### config.mk
export PLATFORM = asap7
export DESIGN_NAME = mac_inverse_div
export DESIGN_NICKNAME = d
export VERILOG_FILES = /design/src/rtl/mac_inv_pkg.sv /design/src/rtl/mac_inv_div_step.sv /design/src/rtl/mac_inverse_div.sv
export SDC_FILE = /design/constraint.sdc
export NUM_CORES = 1
export LEC_CHECK = 0
export BUFFER_PORTS_ARGS = -buffer_cell BUFx4_ASAP7_75t_R
export CAP_MARGIN = 40
export CORE_MARGIN = 1.2
export CORE_UTILIZATION = 50
export CORNER = WC
export CTS_CLUSTER_DIAMETER = 50
export DETAILED_ROUTE_END_ITERATION = 8
export PLACE_DENSITY = 0.74
export SKIP_LAST_GASP = 1
export SYNTH_ARGS = -nofsm -noshare
export SYNTH_HDL_FRONTEND = slang
export SYNTH_SLANG_ARGS = --single-unit
### constraint.sdc
# times in ps, capacitances in fF
create_clock -name clk_i -period 530 [get_ports clk_i]
set_input_delay 106 -clock clk_i [delete_from_list [all_inputs] [get_ports clk_i]]
set_output_delay 106 -clock clk_i [all_outputs]
set_load 1 [all_outputs]
### src/rtl/mac_inv_pkg.sv
// Shared types and width constants for the mac_inverse_div divider.
// DATA_W sets the operand width; every other width is derived from it here.
package mac_inv_pkg;

    localparam int DATA_W = 8;
    localparam int DW2    = 2 * DATA_W;
    localparam int CNT_W  = $clog2(DW2);

    typedef enum logic [1:0] {
        IDLE,
        SUB,
        DIV,
        DONE
    } state_e;

endpackage

### src/rtl/mac_inv_div_step.sv
// One combinational restoring-division step: shift in a dividend bit and
// subtract the divisor if the widened remainder allows it.
module mac_inv_div_step
    import mac_inv_pkg::*;
(
    input  logic [DATA_W:0]   rem_in,
    input  logic              bit_in,
    input  logic [DATA_W-1:0] divisor,
    output logic [DATA_W:0]   rem_out,
    output logic              q_bit
);

    logic [DATA_W+1:0] shifted;
    logic [DATA_W:0]   reduced;

    // NOTE: every variable written here gets a value on every path, so no latch is inferred.
    always_comb begin
        shifted = {rem_in, bit_in};
        q_bit   = (shifted >= {2'b00, divisor});
        // rem_in < divisor keeps the difference below divisor, so the low bits suffice.
        reduced = shifted[DATA_W:0] - {1'b0, divisor};
        rem_out = q_bit ? reduced : shifted[DATA_W:0];
    end

endmodule

### src/rtl/mac_inverse_div.sv
// Recovers a = (d - c) / b and the remainder with a multi-cycle restoring divider.
// Define MAC_INV_RANGE_CHECK_EN to flag quotients that do not fit in DATA_W bits.
module mac_inverse_div
    import mac_inv_pkg::*;
(
    input  logic              clk_i,
    input  logic              rst_ni,
    input  logic              valid_i,
    output logic              ready_o,
    input  logic [DW2-1:0]    d_i,
    input  logic [DATA_W-1:0] b_i,
    input  logic [DATA_W-1:0] c_i,
    output logic              valid_o,
    input  logic              ready_i,
    output logic [DW2-1:0]    q_o,
    output logic [DATA_W-1:0] r_o,
    output logic              dz_o,
    output logic              uf_o,
    output logic              range_o
);

    state_e            state_q, state_d;
    logic [DW2-1:0]    d_q, diff_q, q_q, diff;
    logic [DATA_W-1:0] b_q, c_q, r_q;
    logic [DATA_W:0]   rem_q, rem_next;
    logic [CNT_W-1:0]  cnt_q;
    logic              dz_q, uf_q, q_bit;
    logic              accept, underflow, last_step;

    assign accept    = valid_i && ready_o;
    assign diff      = d_q - {{DATA_W{1'b0}}, c_q};
    assign underflow = d_q < {{DATA_W{1'b0}}, c_q};
    assign last_step = (cnt_q == CNT_W'(DW2 - 1));

    mac_inv_div_step u_step (
        .rem_in  (rem_q),
        .bit_in  (diff_q[DW2-1]),
        .divisor (b_q),
        .rem_out (rem_next),
        .q_bit   (q_bit)
    );

    // NOTE: sequential state is assigned with <= so every register samples pre-edge values.
    always_ff @(posedge clk_i) begin
        if (!rst_ni) state_q <= IDLE;
        else         state_q <= state_d;
    end

    always_comb begin
        state_d = state_q;
        case (state_q)
            IDLE:    if (accept) state_d = SUB;
            SUB:     state_d = (underflow || b_q == '0) ? DONE : DIV;
            DIV:     if (last_step) state_d = DONE;
            DONE:    if (ready_i) state_d = IDLE;
            default: state_d = IDLE;
        endcase
    end

    always_comb begin
        ready_o = (state_q == IDLE);
        valid_o = (state_q == DONE);
    end

    always_ff @(posedge clk_i) begin
        if (!rst_ni) begin
            d_q    <= '0;
            b_q    <= '0;
            c_q    <= '0;
            diff_q <= '0;
            rem_q  <= '0;
            cnt_q  <= '0;
            q_q    <= '0;
            r_q    <= '0;
            dz_q   <= 1'b0;
            uf_q   <= 1'b0;
        end else begin
            case (state_q)
                IDLE: if (accept) begin
                    d_q  <= d_i;
                    b_q  <= b_i;
                    c_q  <= c_i;
                    q_q  <= '0;
                    r_q  <= '0;
                    dz_q <= 1'b0;
                    uf_q <= 1'b0;
                end
                SUB: begin
                    diff_q <= diff;
                    rem_q  <= '0;
                    cnt_q  <= '0;
                    // Underflow wins over divide-by-zero when both apply.
                    if (underflow) begin
                        uf_q <= 1'b1;
                    end else if (b_q == '0) begin
                        dz_q <= 1'b1;
                        q_q  <= '1;
                    end
                end
                DIV: begin
                    q_q    <= {q_q[DW2-2:0], q_bit};
                    rem_q  <= rem_next;
                    diff_q <= diff_q << 1;
                    cnt_q  <= cnt_q + CNT_W'(1);
                    if (last_step) r_q <= rem_next[DATA_W-1:0];
                end
                default: ;
            endcase
        end
    end

    assign q_o  = q_q;
    assign r_o  = r_q;
    assign dz_o = dz_q;
    assign uf_o = uf_q;

`ifdef MAC_INV_RANGE_CHECK_EN
    assign range_o = valid_o && !dz_q && !uf_q && (q_q[DW2-1:DATA_W] != '0);
`else
    assign range_o = 1'b0;
`endif

endmodule
# After elaboration in Yosys (flattened, before gate mapping)

Cells that the tools add are included.

Register bits after elaboration: 89
Bits in latches: 0
Bits in writable memories: 0
Memory bits (read-only): 0
Bits of input ports: 36
Output and inout bits: 29
Word-level logic and storage cells: 62
Memories kept: 0

Add/subtract/negate cells: 3
Multipliers: 0
Div/mod/pow operators: 0
Magnitude comparators: 2
Equal/unequal tests: 10
Shifts and indexed selects: 0
Muxes and demuxes: 22
Bitwise operators: 0
Reduce and logical (&&, ||, !) cells: 14

Operator list:

| operator              | count |
|---|---|
| $mux W16              | 3 |
| $pmux W16 S3          | 1 |
| $pmux W16 S2          | 1 |
| $pmux W9 S2           | 1 |
| $lt A16 B8 Y1         | 1 |
| $mux W8               | 2 |
| $pmux W8 S2           | 1 |
| $sub A16 B8 Y16       | 1 |
| $ge A10 B8 Y1         | 1 |
| $mux W9               | 1 |
| $reduce_and A3 Y1     | 3 |
| $sub A9 B8 Y9         | 1 |
| $logic_not A8 Y1      | 1 |
| $ne A2 B2 Y1 const B  | 4 |
| $pmux W2 S4           | 1 |
| $pmux W4 S2           | 1 |
| $reduce_and A4 Y1     | 2 |
| $mux W2               | 3 |
| $reduce_bool A2 Y1    | 3 |
| $mux W1               | 5 |
| $add A4 B1 Y4 const B | 1 |
| $eq A2 B2 Y1 const B  | 2 |
| $eq A4 B4 Y1 const B  | 1 |
| $ne A2 B1 Y1 const B  | 2 |
| other kinds (7)       | 8 |

# Logic depth before layout (Yosys ltp)

Gate-level depths: netlist (run 1).

Depth in word-level cells: 4
Gate-level depth with buffers: 13

# By module

A second synthesis (run 1) with hierarchy kept.

Cells, all modules: 631
Area, all modules: 79.592 µm²

By module, submodules not included:

| module           | instances | cells each | area an instance (µm²) | seq. area each (µm²) |
|---|---|---|---|---|
| mac_inverse_div  | 1         | 558        | 70.888                 | 25.952 |
| mac_inv_div_step | 1         | 73         | 8.704                  | 0.000 |

# Worst setup path before layout (run 1)

OpenSTA, ideal clock, no wires.

Path type: flip-flop to flip-flop
Start point: reg b_q[0]
End point: reg r_q[7], in the netlist r_o[7]
Data arrival time: 594.8 ps
Slack: -73.2 ps
Cell stages (with the launch flop): 14
Period minus slack after synthesis: 603.2 ps
Path through: DFFHQNx1 > INVx1 > NAND2x1 > FAx1 > FAx1 > OR2x2 > AO221x1 > AO32x1 > AO31x2 > XNOR2x2 > AOI21x1 > AO21x1 > OA211x2 > BUFx2

Longest elaborated chain between the ends: 4

Ends and longest elaborated chain:

| item                                           | RTL line                                       | RTL |
|---|---|---|
| start: declaration                             | mac_inverse_div.sv:24                          | `logic [DATA_W-1:0] b_q, c_q, r_q;` |
| start signal: assignment                       | mac_inverse_div.sv:81                          | `b_q <= b_i;` |
| $sub A9 B8 Y9 or $ge A10 B8 Y1 (tied branches) | mac_inv_div_step.sv:21, mac_inv_div_step.sv:19 |  |
| $mux W9 *                                      | mac_inv_div_step.sv:22                         | `rem_out = q_bit ? reduced : shifted[DATA_W:0];` |
| $mux W8 *                                      | mac_inverse_div.sv:105                         | `if (last_step) r_q <= rem_next[DATA_W-1:0];` |
| $pmux W8 S2 *                                  | mac_inverse_div.sv:78                          | `case (state_q)` |
| end signal: assignment                         | mac_inverse_div.sv:105                         |  |
| end: declaration                               | mac_inverse_div.sv:24                          |  |

Every way passes the cells marked *; elsewhere a longest branch is shown, timed or not. The select of a mux whose other input is x is not followed.
A chain may end at the register's enable or synchronous reset.

# Final worst setup path (run 1)

Same ends and word-level chain as after synthesis.

==> results.md, run 1 <==
- Setup repair after global routing could not meet its margin everywhere.
- The detailed router's first-iteration violation count is ~110.
- The placement-stage worst setup slack is -38.9 ps.
- Summing all non-filler instances in the final layout gives an area of 85.8 sq um.
- In the layout the commonest cells are DFFHQNx1_ASAP7_75t_R, BUFx4_ASAP7_75t_R, INVx1_ASAP7_75t_R.
- The clock tree skew after final layout is about 7.8 ps.
- The setup total negative slack is -390 ps.
- The depth of the worst register-to-register path is 12.
- The final critical delay including setup and external delays is just under 600 ps.
- The instance count of the mapped netlist is approximately 600.
- The delay of the slowest cell on the worst path is about 92 ps.
- The global-route wire length before repair is 2.28 mm.
- The number of different library cells used by synthesis comes to 43.
- The sink count of the clock tree is approximately 90.
- The required time of the worst setup path is 606 ps.
- The biggest area contributor in the post-synthesis netlist is DFFHQNx1_ASAP7_75t_R.
- The summed instance area of the synthesized netlist is approximately 77 sq um.
- The design draws ~0.91 mW.
- The number of standard-cell rows in the floorplan is 45.
- The critical path starts at b_q[0].
- The clock tree root buffer cell is BUFx4_ASAP7_75t_R.
- The die area is between 200 and 250 sq um.
- Global routing used under 10% of the available tracks across all layers.
- The fraction of the mapped netlist area in simple logic gates is 15.3%.
- The final cycle utilization of the critical path is 110%.
- The largest individual stage delay along the critical path comes from the cell DFFHQNx1_ASAP7_75t_R.
- Summed over all cells, the static leakage comes to between 1000 and 1500 nW.
- The synthesized area divided by synthesized cell count is ~0.13 sq um.
- The element type at the critical path end is a flip-flop.
- The checks that failed: setup timing.
- Once detailed placement completed, the half-perimeter wirelength came to about 1.1 mm.
- The top-level I/O count is 65.
- The overflow left after global routing is 0.
- The core area is between 150 and 200 sq um.
- The routed design has 1.41 mm of wire.
- The average wire length per cell after detail routing is 1.87 microns.
- The max-slew violation count is 0.
- The number of remaining DRC errors is 0.
- The width of the chip is around 15 microns.
- The worst setup margin is -50.5 ps.
- The clock insertion delay at the later pin of the skew report is approximately 98 ps.
- After Yosys synthesis, XOR and XNOR cells account for 5.24% of the synthesized area.
- In this run the worst path has a maximum fanout of 3.
- Once placement finished, the instance area stood at 82.7 sq um.
- The iteration count of the initial detailed-routing pass is 4.
- The CTS tree is built.
- The area overhead of the layout relative to synthesis is 11.4%.
- The longest clock path from root to sink contains 2 buffers.
- Counting the buffers created by CTS gives 9.
- The clock transition at the registers of the reported paths is approximately 46 ps.
- The internal reg-to-reg setup slack is -51 ps.
- At the end of the flow, the number of nets in the layout was 698.
- The endpoint identified for the worst register-to-register timing path is r_o[7].
- The worst setup path is of the flip-flop to flip-flop kind.
- The final RePlAce weighted congestion is 0.561.
- For the pin with the worst max-slew slack, the measured transition is approximately 150 ps.
- Traced cell by cell, the critical path runs through INVx2 > NAND2x1 > FAx1 > FAx1 > OR2x2 > AO221x1 > AO32x1 > AO31x2 > XNOR2x2 > AOI21x1 > AO21x1 > OA211x2.
- The power density over cell area is between 10000 and 15000 mW/mm^2.
- Setup violations remaining at the end of the flow were counted as 19.
- For this run, the leading register cell type out of synthesis is DFFHQNx1_ASAP7_75t_R.
- The share of synthesized cell area in full adder, half adder and majority cells is 1.48%.
- The end point of the critical path is r_o[7].
- For this run, the number of Yosys warnings is 1.
- Of the post-synthesis cell area, the dominant cell type holds approximately a third.
- The tightest min-delay check is of the input port to flip-flop type.
- The synthesized netlist net count is 655.
- In this run the number of H-tree levels came out at 3.
- The largest vdd supply drop is about 3000 uV.
- The run finished, with violations left.
- In the post-synthesis netlist, the biggest area contributors are DFFHQNx1_ASAP7_75t_R, OA211x2_ASAP7_75t_R, BUFx2_ASAP7_75t_R.
- The worst hold slack after final layout is 59.9 ps.
- The initial core utilization is around 51%.
- Synthesis inferred 89 register bits.
- The share of async-settable or async-resettable flops after synthesis is 0%.
- The maximum operating frequency is about 1700 MHz.
- The number of global-route vias before repair is around 4900.
- The number of fill cells in the layout is 772.
- Hold repair after CTS inserted 0 buffers.
- After synthesis, the largest family of logic cells by area is compound AO/OA/AOI/OAI gates.
- The overall die height is 14.8 microns.
- The number of violations of the max-capacitance limit is 0.
- The dominant cell type by count on the critical path is FAx1_ASAP7_75t_R.
- The library cell used most frequently in the layout, excluding fill and tap cells, is DFFHQNx1_ASAP7_75t_R.
- The compound-cell area share of the yosys netlist is 31.9%.
- The worst path arrival time is around 660 ps.
- The antenna cell count is 0.
- The final-report hold violation count is 0.
- The critical path startpoint category is a flip-flop.
- The normalized max-slew margin is about 55%.
- The post-detailed-route via-to-cell ratio is 7.09.
- The count of input and output buffers is 63.
- The sequential area share after synthesis is 33.7%.
- The count of nets left with antenna violations once routing finished came out at 0.
- The startpoint identified for the worst register-to-register timing path is b_q[0].
- The fraction of final layout cells with drive strength greater than 1 is between 40% and 50%.
- Entering global routing, the biggest net connects 31 pins.
- The count of vias placed by the detailed router is 5346.
==> stage by stage <==
step	std cells	util (%)
floorplan	616	-
global placement	723	55.0
detailed placement	723	55.0
CTS	744	56.5
global route	754	57.1
finish	754	57.1
==> synth_stat cells, types with 2 or more instances <==
cell                  instances
AND4x1_ASAP7_75t_R            6
INVx1_ASAP7_75t_R            72
XNOR2x1_ASAP7_75t_R           2
BUFx6f_ASAP7_75t_R            2
OAI22x1_ASAP7_75t_R           2
OAI21x1_ASAP7_75t_R           4
AO31x2_ASAP7_75t_R            2
MAJx2_ASAP7_75t_R             4
INVx2_ASAP7_75t_R             2
OA211x2_ASAP7_75t_R          52
DFFHQNx1_ASAP7_75t_R         89
BUFx2_ASAP7_75t_R            75
AOI21x1_ASAP7_75t_R          17
NOR2x1_ASAP7_75t_R           14
AO21x1_ASAP7_75t_R           44
AO22x1_ASAP7_75t_R           14
AOI211x1_ASAP7_75t_R         17
NAND2x1_ASAP7_75t_R          37
OR2x2_ASAP7_75t_R            20
OA21x2_ASAP7_75t_R           38
XOR2x2_ASAP7_75t_R            6
XNOR2x2_ASAP7_75t_R          17
FAx1_ASAP7_75t_R              3
AO221x1_ASAP7_75t_R           3
OR3x1_ASAP7_75t_R             4
NAND3x1_ASAP7_75t_R           2
AO32x1_ASAP7_75t_R           11
AND2x2_ASAP7_75t_R           22
AND3x1_ASAP7_75t_R           21
==> power by group <==
group	leakage [nW]	switching (mW)	total (mW)	internal, mW
Combinational	776	0.246	0.544	0.297
Sequential	242	0.0368	0.275	0.238
Clock	27.7	0.0594	0.0923	0.0328
==> metal layers <==
| metal | wire length (microns) | vias to the layer above | track usage, % |
|---|---|---|---|
| M2 | 594 | 2897 | 19.5 |
| M7 | 0 | - | 0 |
| M5 | 38 | 0 | 2.46 |
| M1 | - | 2154 | - |
| M3 | 644 | 265 | 14.7 |
| M6 | 0 | 0 | 0 |
| M4 | 132 | 30 | 2.51 |
==> timing repair <==
item                                    in CTS  in global routing
setup buffers                                5                  9
endpoints found under the setup margin      29                 39
endpoints found under the hold margin        0                  0
gates cloned                                 0                  1
pin swaps                                    5                 13
gates resized for setup                      6                  7
==> worst min path at each step <==
stage                     startpoint         end  slack, ps  cells past startpoint
after floorplan              q_o[15]     q_o[15]         82                      1
after global placement       q_o[15]     q_o[15]         85                      1
after detailed placement     q_o[15]     q_o[15]         87                      1
after CTS                    ready_i  state_q[0]         57                      3
after global routing         ready_i  state_q[0]         52                      3
final                        ready_i  state_q[0]         60                      3
==> state kept, by name, indices dropped and copies added (netlist names) <==
signal   count
d_q         16
rem_q        9
dz_o         1
b_q          8
q_o         16
r_o          8
uf_o         1
cnt_q        4
diff_q      16
c_q          8
state_q      2
==> layout make-up <==
class / instances / area, sq um / share of cell area [%]
tie cells: 1 / 0.0437 / 0.0510
flip-flops and latches: 89 / 26.0 / 30.2
clock buffers: 10 / 1.04 / 1.21
multi-input cells: 372 / 41.7 / 48.6
clock inverters: 6 / 0.627 / 0.730
well taps: 90 / 2.62 / 3.06
repair buffers: 112 / 10.6 / 12.3
inverters: 74 / 3.30 / 3.84
==> worst max-delay path, delay by kind of cell (launching register included) <==
family	cells	cell delay, ps
AO/OA/AOI/OAI	6	214
adder cells (fa/ha/maj)	2	109
flip-flops	1	92
buffers and inverters	1	18
AND/OR/NAND/NOR	2	72
XOR/XNOR	1	53
==> cells by family after synthesis <==
group,Yosys count
AO/OA/AOI/OAI,210
buffers and inverters,154
AND/OR/NAND/NOR,130
flip-flops,89
XOR/XNOR,25
adder cells (fa/ha/maj),7
other,1
(Power assumes the default switching activity.)
==> run 2, diff against run 1 <==
--- a/config.mk
+++ b/config.mk
@@ -12,6 +12,7 @@
 export CORNER = WC
 export CTS_CLUSTER_DIAMETER = 50
 export DETAILED_ROUTE_END_ITERATION = 8
+export GPL_TIMING_DRIVEN = 0
 export PLACE_DENSITY = 0.74
 export SKIP_LAST_GASP = 1
 export SYNTH_ARGS = -nofsm -noshare
==> results.md, run 2 (same netlist as run 1, synthesis figures left out) <==
- The overflow left after global routing is 0.
- The final count of negative-setup-slack endpoints is 17.
- The worst setup margin is -52.9 ps.
- The first detailed-routing pass took 4 iterations.
- The max-slew violation count is 0.
- The normalized max-slew margin is around 57%.
- Leaving out fill and tap cells, the most frequent cells in the layout are BUFx2_ASAP7_75t_R, DFFHQNx1_ASAP7_75t_R, BUFx4_ASAP7_75t_R.
- The total M3 wirelength after detailed routing is around 730 microns.
- The maximum number of pins on one net before global-route repair is 14.
- The count of vias placed by the detailed router is between 5000 and 6000.
- From synthesis to final layout, the design area changed by 16.6%.
- The final non-filler cell area is between 80 and 90 sq um.
- The number of global-route vias before repair is 5200.
- The width of the chip is 14.8 microns.
- Summed over all cells, the static leakage comes to between 1000 and 1500 nW.
- The number of placed instances, taps included, is 768.
- The initial utilization of the core area, before any placement, comes to 51.3%.
- The critical-path maximum fanout is 5.
- The number of standard-cell rows in the floorplan is 45.
- The min-delay analysis places its worst path in the category flip-flop to flip-flop.
- The core region is about 150 sq um.
- The critical path startpoint category is a flip-flop.
- The die is approximately 15 microns tall.
- The sink count of the clock tree is 89.
- During I/O placement, the number of pins put on the boundary was between 60 and 70.
- The detailed router's first-iteration violation count is 145.
- The die area is roughly 220 sq um.
- Max-cap violations in this run came to 0.
- The post-detailed-routing wire length is 1.55 mm.
- The CTS tree is built.
- The final layout net count is between 700 and 800.
- The largest vdd supply drop is around 2700 uV.
- The final-report hold violation count came to 0.
- The congestion estimate from routability-driven global placement came to around 0.58.
- The H-tree generated during clock tree synthesis spans 3 levels.
- After clock tree synthesis, the clock-pin slew on the worst setup and hold paths is between 30 and 40 ps.
- The checks that failed: setup timing.
- The HPWL after detailed placement is 1.18 mm.
- The setup path with the least slack is of type flip-flop to flip-flop.
- The count of input and output buffers is 62.
- Global routing consumed, on the M2 layer, approximately a fifth of the routing resources.
- The global-route usage over all layers is approximately 8.9%.
- Setup repair after global routing could not meet its margin everywhere.
- The cell type of the slowest stage on the worst timing path is DFFHQNx1_ASAP7_75t_R.
- The placement-stage worst setup slack is -114 ps.
- Once placement finished, the instance area stood at approximately 86 sq um.
- The most common cell after layout, fill and taps aside is BUFx2_ASAP7_75t_R.
- The number of remaining DRC errors is 0.
- 0 antenna diodes ended up in the layout.
- The transition time at the pin with the least slew margin is between 100 and 150 ps.
- Power spread over the standard cell area amounts to about 11000 mW/mm^2.
- Buffers inserted during clock tree synthesis total 9.
- At the worst endpoint, the required time is ~600 ps.
- The M4 layer wire length in the routed design is 138 microns.
- The global routing's busiest layer is M2.
- Subtracting the final worst setup slack from the clock period gives roughly 600 ps.
- For this run, the slowest stage of the critical path takes a little over 90 ps.
- The longest clock path from root to sink contains 2 buffers.
- Walking the worst path, the cells encountered are INVx2 > NAND2x2 > FAx1 > BUFx2 > BUFx3 > INVx2 > MAJx2 > MAJx2 > AO211x2 > OR2x2 > AO21x1 > OR3x1 > NAND2x2.
- The number of standard cells in the final layout excluding fillers is about 810.
- The tree is rooted in a BUFx4_ASAP7_75t_R.
- The number of nets still failing antenna checks after routing is 0.
- In the finished design, the share of the clock period the worst path needs comes to 110%.
- The worst path arrival time is around 660 ps.
- The average wire length per cell after detail routing is approximately 1.9 microns.
- On the final layout, the worst hold slack is 88.6 ps.
- The fraction of final layout cells with drive strength greater than 1 is just under 50%.
- Dividing the detail-routed via count by the number of cells gives between 7 and 8.
- The routing usage on M4 is under 10%.
- The global-route wire length before repair is ~2.5 mm.
- The clock tree skew after final layout is 7.30 ps.
- The flow ran to the end, but the final reports show violations.
- The setup total negative slack is -682 ps.
- The clock insertion delay at the later pin of the skew report is between 90 and 100 ps.
- For this run, global-route usage on M3 was measured as about 17%.
- STA classifies the critical path endpoint as a flip-flop.
- After detailed routing, the wire length on M2 is between 600 and 700 microns.
- The maximum operating frequency is between 1500 and 2000 MHz.
## run 2: routing by layer
layer / part of all wire [%] / vias to the layer above
M3: 47 / 293
M2: 41 / 3069
M7: 0 / -
M6: 0 / 0
M4: 8.9 / 40
M5: 2.6 / 0
M1: - / 2257
## run 2: path summary, 6_finish.rpt
path / endpoint / start / slack [ps] / cells after the start
worst max register to register: r_o[4] / b_q[0] / -53 / 13
worst min register to register: q_o[15] / q_o[15] / 89 / 1
worst max-delay path: r_o[4] / b_q[0] / -53 / 13
worst min-delay path: q_o[15] / q_o[15] / 89 / 1
## run 2: layout make-up
cell class / instances / area, sq um
flip-flops and latches: 89 / 26.0
plain buffers: 75 / 5.80
tie cells: 1 / 0.0437
well taps: 90 / 2.62
repair buffers: 89 / 8.53
clock inverters: 1 / 0.0729
inverters: 74 / 3.31
fillers: 822 / 60.4
multi-input cells: 372 / 41.7
clock buffers: 14 / 1.74
## run 2: worst max-delay path: cells and delay by family (launching register included)
kind                     cells  cell delay [ps]
adder cells (fa/ha/maj)      3              141
buffers and inverters        4              107
AND/OR/NAND/NOR              4              130
flip-flops                   1               93
AO/OA/AOI/OAI                2               92
## run 2: report_power, final
group	switching (mW)	internal, mW
Clock	0.0512	0.0475
Sequential	0.0388	0.238
Combinational	0.258	0.322
## run 2: what timing repair did
action,4_1_cts,5_1_grt
gates cloned,1,1
setup endpoints to repair,31,34
pin swaps,11,15
resized for setup,3,8
hold buffers,0,0
setup buffers,17,8
## run 2: per-stage QoR
| stage | utilization [%] | power, mW |
|---|---|---|
| after global routing | 59.8 | 0.994 |
| final | 59.8 | 0.957 |
| after floorplan | - | 0.732 |
| after CTS | 59.4 | 0.933 |
| after detailed placement | 57.3 | 0.818 |
| after global placement | 57.3 | 0.812 |
==> run 3, diff against run 2 <==
--- a/config.mk
+++ b/config.mk
@@ -8,12 +8,12 @@
 export BUFFER_PORTS_ARGS = -buffer_cell BUFx4_ASAP7_75t_R
 export CAP_MARGIN = 40
 export CORE_MARGIN = 1.2
-export CORE_UTILIZATION = 50
+export CORE_UTILIZATION = 54
 export CORNER = WC
 export CTS_CLUSTER_DIAMETER = 50
 export DETAILED_ROUTE_END_ITERATION = 8
 export GPL_TIMING_DRIVEN = 0
-export PLACE_DENSITY = 0.74
+export PLACE_DENSITY = 0.76
 export SKIP_LAST_GASP = 1
 export SYNTH_ARGS = -nofsm -noshare
 export SYNTH_HDL_FRONTEND = slang
==> constraint.sdc (replaced) <==
# times in ps, capacitances in fF
create_clock -name clk_i -period 635 [get_ports clk_i]
set_input_delay 127 -clock clk_i [delete_from_list [all_inputs] [get_ports clk_i]]
set_output_delay 127 -clock clk_i [all_outputs]
set_load 1 [all_outputs]
==> results.md, run 3 (same netlist as run 1, synthesis figures left out) <==
- The run finished with clean final reports.
- The detailed-routing wirelength on M2 is ~640 microns.
- The clock reaches the later pin of the worst-skew pair after about 95 ps.
- The deepest level of the CTS H-tree is 3.
- The worst-case clock buffer depth is 2.
- The sink count of the clock tree is 89.
- The delay of the slowest cell on the worst path is just under 90 ps.
- The die area is about 200 sq um.
- The post-detailed-routing wire length is between 1.5 and 2 mm.
- Adding up every negative setup slack in the final design gives 0 ps.
- The iteration count of the initial detailed-routing pass is 3.
- TritonCTS built the clock tree.
- The number of violations of the max-capacitance limit is 0.
- The CTS buffer count is 9.
- The width of the chip is roughly 14 microns.
- At the worst endpoint, the required time is about 730 ps.
- The dominant cell type by count on the critical path is FAx1_ASAP7_75t_R.
- Hold repair after CTS inserted 0 buffers.
- For the finished layout, the period the worst path requires is 615 ps.
- Setup slack on the worst reg-to-reg path comes out at 20 ps.
- The final layout net count is 736.
- The max-slew violation count was 0.
- The power density over cell area is between 8000 and 9000 mW/mm^2.
- The library cell used most frequently in the layout, excluding fill and tap cells, is DFFHQNx1_ASAP7_75t_R.
- Summed over all layers, the global routing overflow is 0.
- Cells fill ~64% of the core in the end.
- The global-route usage over all layers is about 9.0%.
- Data arrives at the worst endpoint at between 700 and 800 ps.
- The top-level I/O count is 65.
- In this run the core area contains 43 standard-cell rows.
- The fraction of final layout cells with drive strength greater than 1 is about 48%.
- The critical-path maximum fanout is 3.
- The area overhead of the layout relative to synthesis is 14.5%.
- In the layout the commonest cells are DFFHQNx1_ASAP7_75t_R, BUFx2_ASAP7_75t_R, INVx1_ASAP7_75t_R, BUFx4_ASAP7_75t_R, OA211x2_ASAP7_75t_R.
- The post-detailed-route via-to-cell ratio is roughly 7.
- The maximum operating frequency is about 1600 MHz.
- Counting instances, the worst hold path has a depth of 1.
- The element type at the critical path end is a flip-flop.
- Once layout is complete, the cells apart from fillers number 787.
- Once detailed placement completed, the half-perimeter wirelength came to about 1.2 mm.
- In the detailed route, the total length drawn on M3 is 687 microns.
- The M4 layer wire length in the routed design is around 140 microns.
- The final cycle utilization of the critical path is 96.9%.
- The worst hold path terminates at q_o[15].
- The average wire length per cell after detail routing is 1.92 microns.
- Entering global routing, the biggest net connects 14 pins.
- The count of input and output buffers is 62.
- Summing over every cut layer, the via total after detailed routing is about 5500.
- The first global-routing pass estimated between 2 and 2.5 mm of wire.
- Traced cell by cell, the critical path runs through INVx1 > NAND2x1 > FAx1 > FAx1 > OR2x2 > AO221x1 > AO32x1 > AO31x2 > XNOR2x2 > AOI21x1 > AO21x1 > OA211x2 > BUFx2.
- The final-report hold violation count is 0.
- Clock-pin slew was measured on the worst setup and hold paths at ~38 ps.
- Once detail routing completed, the nets flagged for antenna violations numbered 0.
- The number of remaining DRC errors is 0.
- The number of placed cells counting well taps is about 760.
- The number of global-route vias before repair is 5026.
- The path class of the tightest hold or removal check is flip-flop to flip-flop.
- The worst pin sits at a relative slew slack of a little under three fifths.
- The worst register-to-register path ends at r_o[7].
- The worst setup margin is a little under 20 ps.
- Counting cells, the worst reg-to-reg path comes to 13.
- The critical path startpoint category is a flip-flop.
- The largest vdd supply drop is 2870 uV.
- The startpoint of the worst-slack reg-to-reg timing path is b_q[0].
- Setup violations remaining at the end of the flow were counted as 0.
- At the end of routability-driven placement, the weighted congestion stood at around 0.60.
- At the placement stage, the worst setup path has a slack of -5.65 ps.
- The startpoint identified for the worst hold timing path is q_o[15].
- The detailed router's first-iteration violation count is roughly 170.
- The antenna cell count is 0.
- The cell type of the slowest stage on the worst timing path is DFFHQNx1_ASAP7_75t_R.
- For this design the static power due to leakage is ~1100 nW.
- The core area is ~140 sq um.
- The critical path in this run is classified as flip-flop to flip-flop.
- At the pin with the least slew margin, the transition time is 136 ps.
- The floorplan step set the die height to ~14 microns.
- Across the routed clock network, the largest skew measured is roughly 6.6 ps.
- The initial core utilization is a little under three fifths.
- The total power consumption of the routed design is about 0.76 mW.
- The clock tree root buffer cell is BUFx4_ASAP7_75t_R.
run 3: cell count changes in the layout (fill, tap and decap cells not counted), moves of 2 or more:
cell / previous run / this run
BUFx2_ASAP7_75t_R: 91 / 85
BUFx4f_ASAP7_75t_R: 3 / 1
BUFx3_ASAP7_75t_R: 8 / 1
BUFx10_ASAP7_75t_R: 0 / 3
INVx1_ASAP7_75t_R: 69 / 71
NAND2x1_ASAP7_75t_R: 35 / 37
NAND2x2_ASAP7_75t_R: 3 / 1
INVx2_ASAP7_75t_R: 5 / 3
run 3: layout make-up:
class                           count  area (sq um)
Tap cell                           86          2.51
Timing Repair Buffer               70          6.91
Fill cell                         702          49.7
Buffer                             80          6.23
Multi-Input combinational cell    372          41.6
Inverter                           74          3.28
Clock buffer                       14          1.68
Tie cell                            1        0.0437
Sequential cell                    89          26.0
Clock inverter                      1        0.0729
run 3: timing repair:
| action | 4_1_cts | 5_1_grt |
|---|---|---|
| setup buffers | 4 | 4 |
| gates resized for setup | 0 | 1 |
| endpoints found under the setup margin | 1 | 2 |
| pin swaps | 2 | 2 |
| endpoints found under the hold margin | 0 | 0 |
run 3: metal layers:
metal / global-route usage (%) / share of wire, % / vias up
M7: 0 / 0 / -
M6: 0 / 0 / 0
M5: 2.93 / 2.8 / 0
M4: 2.44 / 9.3 / 39
M3: 16.8 / 46 / 285
M2: 22.0 / 42 / 2997
M1: - / - / 2228
run 3: worst max-delay path by stage:
stage	cells after the start	from	slack [ps]	to
after floorplan	13	b_q[0]	32	r_o[7]
after global placement	13	b_q[0]	-0.1	r_o[7]
after detailed placement	13	b_q[0]	-6	r_o[7]
after CTS	13	b_q[0]	8	r_o[7]
after global routing	13	b_q[0]	-1	r_o[7]
final	13	b_q[0]	20	r_o[7]
run 3: critical path, delay by kind of cell (launching register included):
kind,cells,cell delay [ps]
fa+ha+maj,2,113
simple gates,2,69
buf+inv,2,58
xor+xnor,1,44
flops,1,88
compound gates,6,241
run 3: where the power goes:
group	switching, mW	internal, mW
Combinational	0.204	0.243
Sequential	0.0330	0.199
Clock	0.0416	0.0383
run 3: per-stage QoR:
stage	area, sq um	hold slack [ps]
global placement	85.9	85.4
finish	88.2	90.4
CTS	87.9	91.0
global route	88.2	93.4
detailed placement	85.9	89.7
floorplan	77.1	82.4
